### src/rtl/axis_fifo.sv
// First-word-fall-through AXI-Stream FIFO storing {tdata, tkeep, tlast} per entry.
// No upstream ready: beats offered while full are discarded.
module axis_fifo #(
   parameter int DATA_WIDTH = 8,
   parameter int DEPTH      = 16
) (
   input  logic                  axis_clk,
   input  logic                  resetn,
   input  logic                  s_axis_tvalid,
   input  logic [DATA_WIDTH-1:0] s_axis_tdata,
   input  logic                  s_axis_tkeep,
   input  logic                  s_axis_tlast,
   input  logic                  m_axis_tready,
   output logic                  m_axis_tvalid,
   output logic [DATA_WIDTH-1:0] m_axis_tdata,
   output logic                  m_axis_tkeep,
   output logic                  m_axis_tlast
);

   localparam int AW = $clog2(DEPTH);
   localparam int EW = DATA_WIDTH + 2;
   localparam logic [AW:0] FULL = (AW+1)'(DEPTH);

   logic [EW-1:0] mem_q [DEPTH];
   logic [AW-1:0] wr_ptr_q, wr_ptr_d;
   logic [AW-1:0] rd_ptr_q, rd_ptr_d;
   logic [AW:0]   count_q, count_d;
   logic          wr_en, rd_en;
   logic [EW-1:0] head;

   // A full FIFO drops the incoming beat even when a read frees a slot this cycle.
   assign wr_en = s_axis_tvalid && (count_q != FULL);
   assign rd_en = m_axis_tready && (count_q != '0);

   always_comb begin
      wr_ptr_d = wr_ptr_q;
      rd_ptr_d = rd_ptr_q;
      count_d  = count_q;
      if (wr_en) wr_ptr_d = wr_ptr_q + AW'(1);
      if (rd_en) rd_ptr_d = rd_ptr_q + AW'(1);
      case ({wr_en, rd_en})
         2'b10:   count_d = count_q + (AW+1)'(1);
         2'b01:   count_d = count_q - (AW+1)'(1);
         default: count_d = count_q;
      endcase
   end

   always_ff @(posedge axis_clk or posedge resetn) begin
      if (resetn) begin
         wr_ptr_q <= '0;
         rd_ptr_q <= '0;
         count_q  <= '0;
      end else begin
         wr_ptr_q <= wr_ptr_d;
         rd_ptr_q <= rd_ptr_d;
         count_q  <= count_d;
      end
   end

   always_ff @(posedge axis_clk) begin
      if (wr_en && !resetn) mem_q[wr_ptr_q] <= {s_axis_tdata, s_axis_tkeep, s_axis_tlast};
   end

   assign head = mem_q[rd_ptr_q];

   always_comb begin
      m_axis_tvalid = (count_q != '0);
      m_axis_tdata  = '0;
      m_axis_tkeep  = 1'b0;
      m_axis_tlast  = 1'b0;
      if (m_axis_tvalid) begin
         m_axis_tdata = head[EW-1:2];
         m_axis_tkeep = head[1];
         m_axis_tlast = head[0];
      end
   end

endmodule

### config.mk
export PLATFORM = asap7
export DESIGN_NAME = axis_fifo
export DESIGN_NICKNAME = d
export VERILOG_FILES = /design/src/rtl/axis_fifo.sv
export SDC_FILE = /design/constraint.sdc
export NUM_CORES = 1
export LEC_CHECK = 0
export BUFFER_PORTS_ARGS = -buffer_cell BUFx2_ASAP7_75t_R
export CAP_MARGIN = 20
export CORE_MARGIN = 1.5
export CORE_UTILIZATION = 60
export CORNER = TC
export CTS_BUF_LIST = BUFx8_ASAP7_75t_R
export DETAILED_ROUTE_END_ITERATION = 8
export PLACE_DENSITY_LB_ADDON = 0.12
export SLEW_MARGIN = 20
export SYNTH_ARGS = -nofsm -noshare
export SYNTH_HDL_FRONTEND = slang
export SYNTH_SLANG_ARGS = --single-unit
export TNS_END_PERCENT = 100
### constraint.sdc
# times in ps, capacitances in fF
create_clock -name axis_clk -period 680 [get_ports axis_clk]
set_input_delay 68 -clock axis_clk [delete_from_list [all_inputs] [get_ports axis_clk]]
set_output_delay 68 -clock axis_clk [all_outputs]
set_load 5 [all_outputs]
Word-level counts from Yosys, hierarchy flattened
Memory sizes are Yosys's and may differ from the RTL's. Index checks and enable logic that the tools add are counted.

Flip-flop bits (word level): 13. Bits in writable memories: 160. Input port bits: 14. Output and inout port bits: 11. Word-level logic and storage cells: 23. Memories: 1.

Memory list: mem_q (depth 16, bits a word 10, read ports 1, clocked after Yosys merged registers in 0, write ports 1, RTL line 24) `logic [EW-1:0] mem_q [DEPTH];`.

Add/subtract/negate cells: 4. Equal/unequal tests: 3. Muxes and demuxes: 6. Reductions and logical operators: 6.

Operators by type and width (number): $pmux W5 S2 (1); $add A4 B1 Y4 const B (2); $mux W8 (1); $add A5 B1 Y5 const B (1); $ne A5 B5 Y1 const B (1); $reduce_bool A5 Y1 (1); $sub A5 B1 Y5 const B (1); $mux W1 (4); $logic_and A1 B1 Y1 (3); $eq A2 B1 Y1 const B (1); $eq A2 B2 Y1 const B (1); $reduce_bool A2 Y1 (1); $logic_not A1 Y1 (1).

Logic depth before layout (Yosys ltp)
Depth in word-level cells: 5. Depth in mapped cells: 11.

Worst setup path before layout
OpenSTA, ideal clock, no wires.

Kind: register -> register. From: register count_q[3]. To: register count_q[3]. Library setup time: 18.9 ps. Arrival: 367.6 ps. Data required time: 661.1 ps. Path slack: 293.5 ps. Cell stages (with the launch flop): 12. Path buffers: 1. Period minus slack after synthesis: 386.5 ps. Cell sequence: DFFASRHQNx1 > AND4x2 > BUFx6f > AO21x2 > AOI21x1 > FAx1 > INVx1 > FAx1 > INVx1 > AND4x1 > OR4x1 > XNOR2x2.

Longest elaborated chain between the ends: 4. Elaborated cells on any way between the ends: 10.

RTL lines: start, declared (RTL line 27) `logic [AW:0] count_q, count_d;`; start signal, assigned (RTL line 56) `count_q <= count_d;`; parallel branches: the longest is 4 deep, another holds $sub A5 B1 Y5.

Several ways; the timed one is not identified. A chain may end at the register's enable or synchronous reset.

Worst setup path in the final report
From: register rd_ptr_q[2]. To: output m_axis_tdata[0].

Longest elaborated chain between the ends: 2.

RTL lines: start, declared (RTL line 26) `logic [AW-1:0] rd_ptr_q, rd_ptr_d;`; start signal, assigned (RTL line 55) `rd_ptr_q <= rd_ptr_d;`; $mem_v2 Z16 W10; $mux W8 (RTL line 71) `if (m_axis_tvalid) begin`; end, declared (RTL line 15) `output logic [DATA_WIDTH-1:0] m_axis_tdata,`.

Every way passes these cells.

==> impl_metrics.csv <==
group,metric,value,unit
clocking,hold_buffers,0,
route,wl_per_cell,2.30,µm
timing,clock.fmax,1900,MHz
synth,yosysUniqueCellTypes,29,
timing,hold_slack,34.0,ps
route,m3WireLength,1170,µm
floorplanning,pin_count,25,
floorplanning,coreArea,199,µm²
timing,maxSlewHeadroom,34.8,%
worst_setup_path,cp_max_fo,22,
synth,yosys.area.top_type_share,38.5,%
timing,finalCritPeriodShare,77.6,%
clocking,cts_sinks,173,
route,m2_length,1020,µm
worst_setup_path,cp.arrival,460,ps
route,wirelength,2450,µm
floorplanning,num_rows,52,
final_layout,fillers,1032,
route,ant_nets,0,
timing,tns,0,ps
global_routing,grt_pass1_vias,7272,
timing,setup_viol,0,
final_layout,nets,964,
final_layout,drive_above_1_share,25.4,%
worst_setup_path,critPathBufInv,2,
worst_setup_path,worstSetupPathType,"reg -> out",
route,via_per_inst,7.60,
worst_setup_path,critPathMaxStageDelay,128,ps
clocking,post-cts-setup-buffers,0,
final_layout,final_common_cell,"DFFHQNx1",
clocking,clk_pin_slew,19,ps
synth,synth_sequential_area_ratio,42.6,%
global_routing,grt_pass1_wl,3810,µm
job,maxCapViolations,0,
clocking,cts_max_path_buffers,2,
timing,rsz0062_at_grt,"no",
clocking,cts_tree,"done",
clocking,cts_resized,0,
power,vdd_drop_max,0.00424,V
timing,tightest_slew,209,ps
worst_setup_path,r2r_setup_slack,264,ps
global_routing,grt_max_degree,123,
route,wl_m4,230,µm
worst_setup_path,cpLargestDelayFamily,"buffers and inverters",
worst_setup_path,rr_worst_depth,10,
floorplanning,dieWidth,17.2,µm
worst_setup_path,crit_start,"rd_ptr_q[2]",
final_layout,final_cell_area,126,µm²
power,p_total,1.72,mW
final_layout,antenna_cells,0,
place,pre_cts_ws,232,ps
timing,hold_violations,0,
timing,drv_slew,0,
clocking,root_buffer,"BUFx8",
timing,clock_skew,5.42,ps
place,hpwl,1600,µm
route,num_vias,8088,
route,drt-initial-drc-count,193,
place,dpl_cell_area,120,µm²
synth,synthArstFlopShare,7.51,%
timing,fin_crit,528,ps
run_status,outcome,"finished, final reports clean",
worst_setup_path,critPathSlowestCell,"DFFASRHQNx1",
worst_setup_path,cp-start-kind,"flip-flop",
synth,synth_top_cell_by_area,"DFFHQNx1",
power,p_per_area,13700,mW/mm²
floorplanning,die_y,17.2,µm
worst_setup_path,r2r_end,"count_q[3]",
worst_setup_path,cp_cell_sequence,"INVx1, OR3x1, OA21x2, AO21x1, BUFx2",
route,drt_pre_antenna_iters,4,
final_layout,final_cell_mix,"DFFHQNx1 (160), NAND2x1 (115), NOR2x1 (111), AO21x1 (110), INVx1 (100)",
place,portBuffers,24,
synth,ys.flop_type,"DFFHQNx1",
synth,syn-mean-instance-area,0.126,µm²
floorplanning,die-area,296,µm²
clocking,clock_latency,66,ps
synth,ys_seq_elements,173,
route,drc,0,
final_layout,layout.cells.non_filler,1064,
global_routing,grt_usage,9.95,%
timing,postLayoutSetupSlackWorst,152,ps
final_layout,area_delta_synth_final,3.69,%
global_routing,gr-total-overflow,0,
synth,syn_area,121,µm²
synth,synthCells,962,
synth,synthTopCellsByArea,"DFFHQNx1 (39%), NAND2x1 (8.3%), NOR2x1 (8.0%), AO21x1 (7.9%), OA211x2 (6.7%)",
hold_path,hold_path.class,"in -> async",
place,gp_congestion,0.578,
final_layout,fin_util,63.3,%
place,placed_cells,1030,
power,leakage,96.0,nW
worst_setup_path,cp_data_required_time,612,ps
clocking,cts_max_level,4,
synth,yosys_warnings,1,
worst_setup_path,reg2reg_from,"count_q[3]",
floorplanning,start_util,61.0,%
clocking,numCtsBuffers,17,
worst_setup_path,cp-end-kind,"primary output",
==> state kept, by name, indices dropped and copies added, names as in the netlist <==
| signal | count |
|---|---|
| rd_ptr_q | 4 |
| count_q | 5 |
| mem_q | 160 |
| wr_ptr_q | 4 |
==> cell families (layout without fill, tap and decap cells) <==
kind of cell | Yosys count | in the layout | synth area share [%]
other | 1 | 13 | 0.0361
and+or+nand+nor | 320 | 320 | 23.3
adders and majority gates | 2 | 2 | 0.337
xor gates and xnor gates | 9 | 9 | 1.20
DFF | 173 | 173 | 42.6
buffers and inverters | 175 | 161 | 9.01
AOI/OAI and AO/OA | 282 | 282 | 23.5
==> synth_stat cells (2+ instances only) <==
cell and count:
OR4x1 7, OA211x2 70, OR2x2 2, DFFHQNx1 160, AO21x1 110, BUFx6f 11
FAx1 2, AO21x2 42, AND4x1 11, NAND2x1 115, AOI21x1 3, INVx1 99
DFFASRHQNx1 13, BUFx3 17, AND2x2 6, BUFx2 48, NOR2x1 111, OR3x1 34
XNOR2x2 7, OA21x2 53, AND3x1 33
==> worst register-to-register path, stage delays in order, from the launching register on <==
cell	delay (ps)
DFFASRHQNx1	70
AND4x2	63
AO21x2	42
AOI21x1	24
FAx1	38
INVx1	21
FAx1	40
INVx1	16
AND4x1	20
OR4x1	39
XNOR2x2	30
==> layer usage <==
layer	track usage, %	share of wire, %
M3	19.6	48
M6	0	0
M4	2.59	9.4
M5	1.71	1.2
M7	0	0
M2	24.5	41
==> layout make-up <==
cell class	instances	area, µm²	area share (%)
Multi-Input combinational cell	613	58.6	46.7
Sequential cell	173	51.6	41.1
Inverter	99	4.33	3.45
Clock buffer	19	3.32	2.65
Tap cell	104	3.03	2.41
Timing Repair Buffer	31	2.89	2.30
Clock inverter	12	1.30	1.03
Tie cell	13	0.569	0.453
==> report_power, final <==
group / total, mW / switching [mW] / internal [mW]
sequential: 0.697 / 0.122 / 0.575
clock: 0.219 / 0.115 / 0.104
combinational: 0.803 / 0.374 / 0.429
==> worst max path at each step <==
stage | slack [ps] | endpoint | cells past startpoint
floorplan | 294 | count_q[3] | 11
global placement | 227 | m_axis_tdata[0] | 5
detailed placement | 232 | m_axis_tdata[0] | 5
CTS | 161 | m_axis_tdata[0] | 5
global route | 140 | m_axis_tdata[0] | 5
finish | 152 | m_axis_tdata[0] | 5
Note: power is estimated with default switching activity, not from simulation.
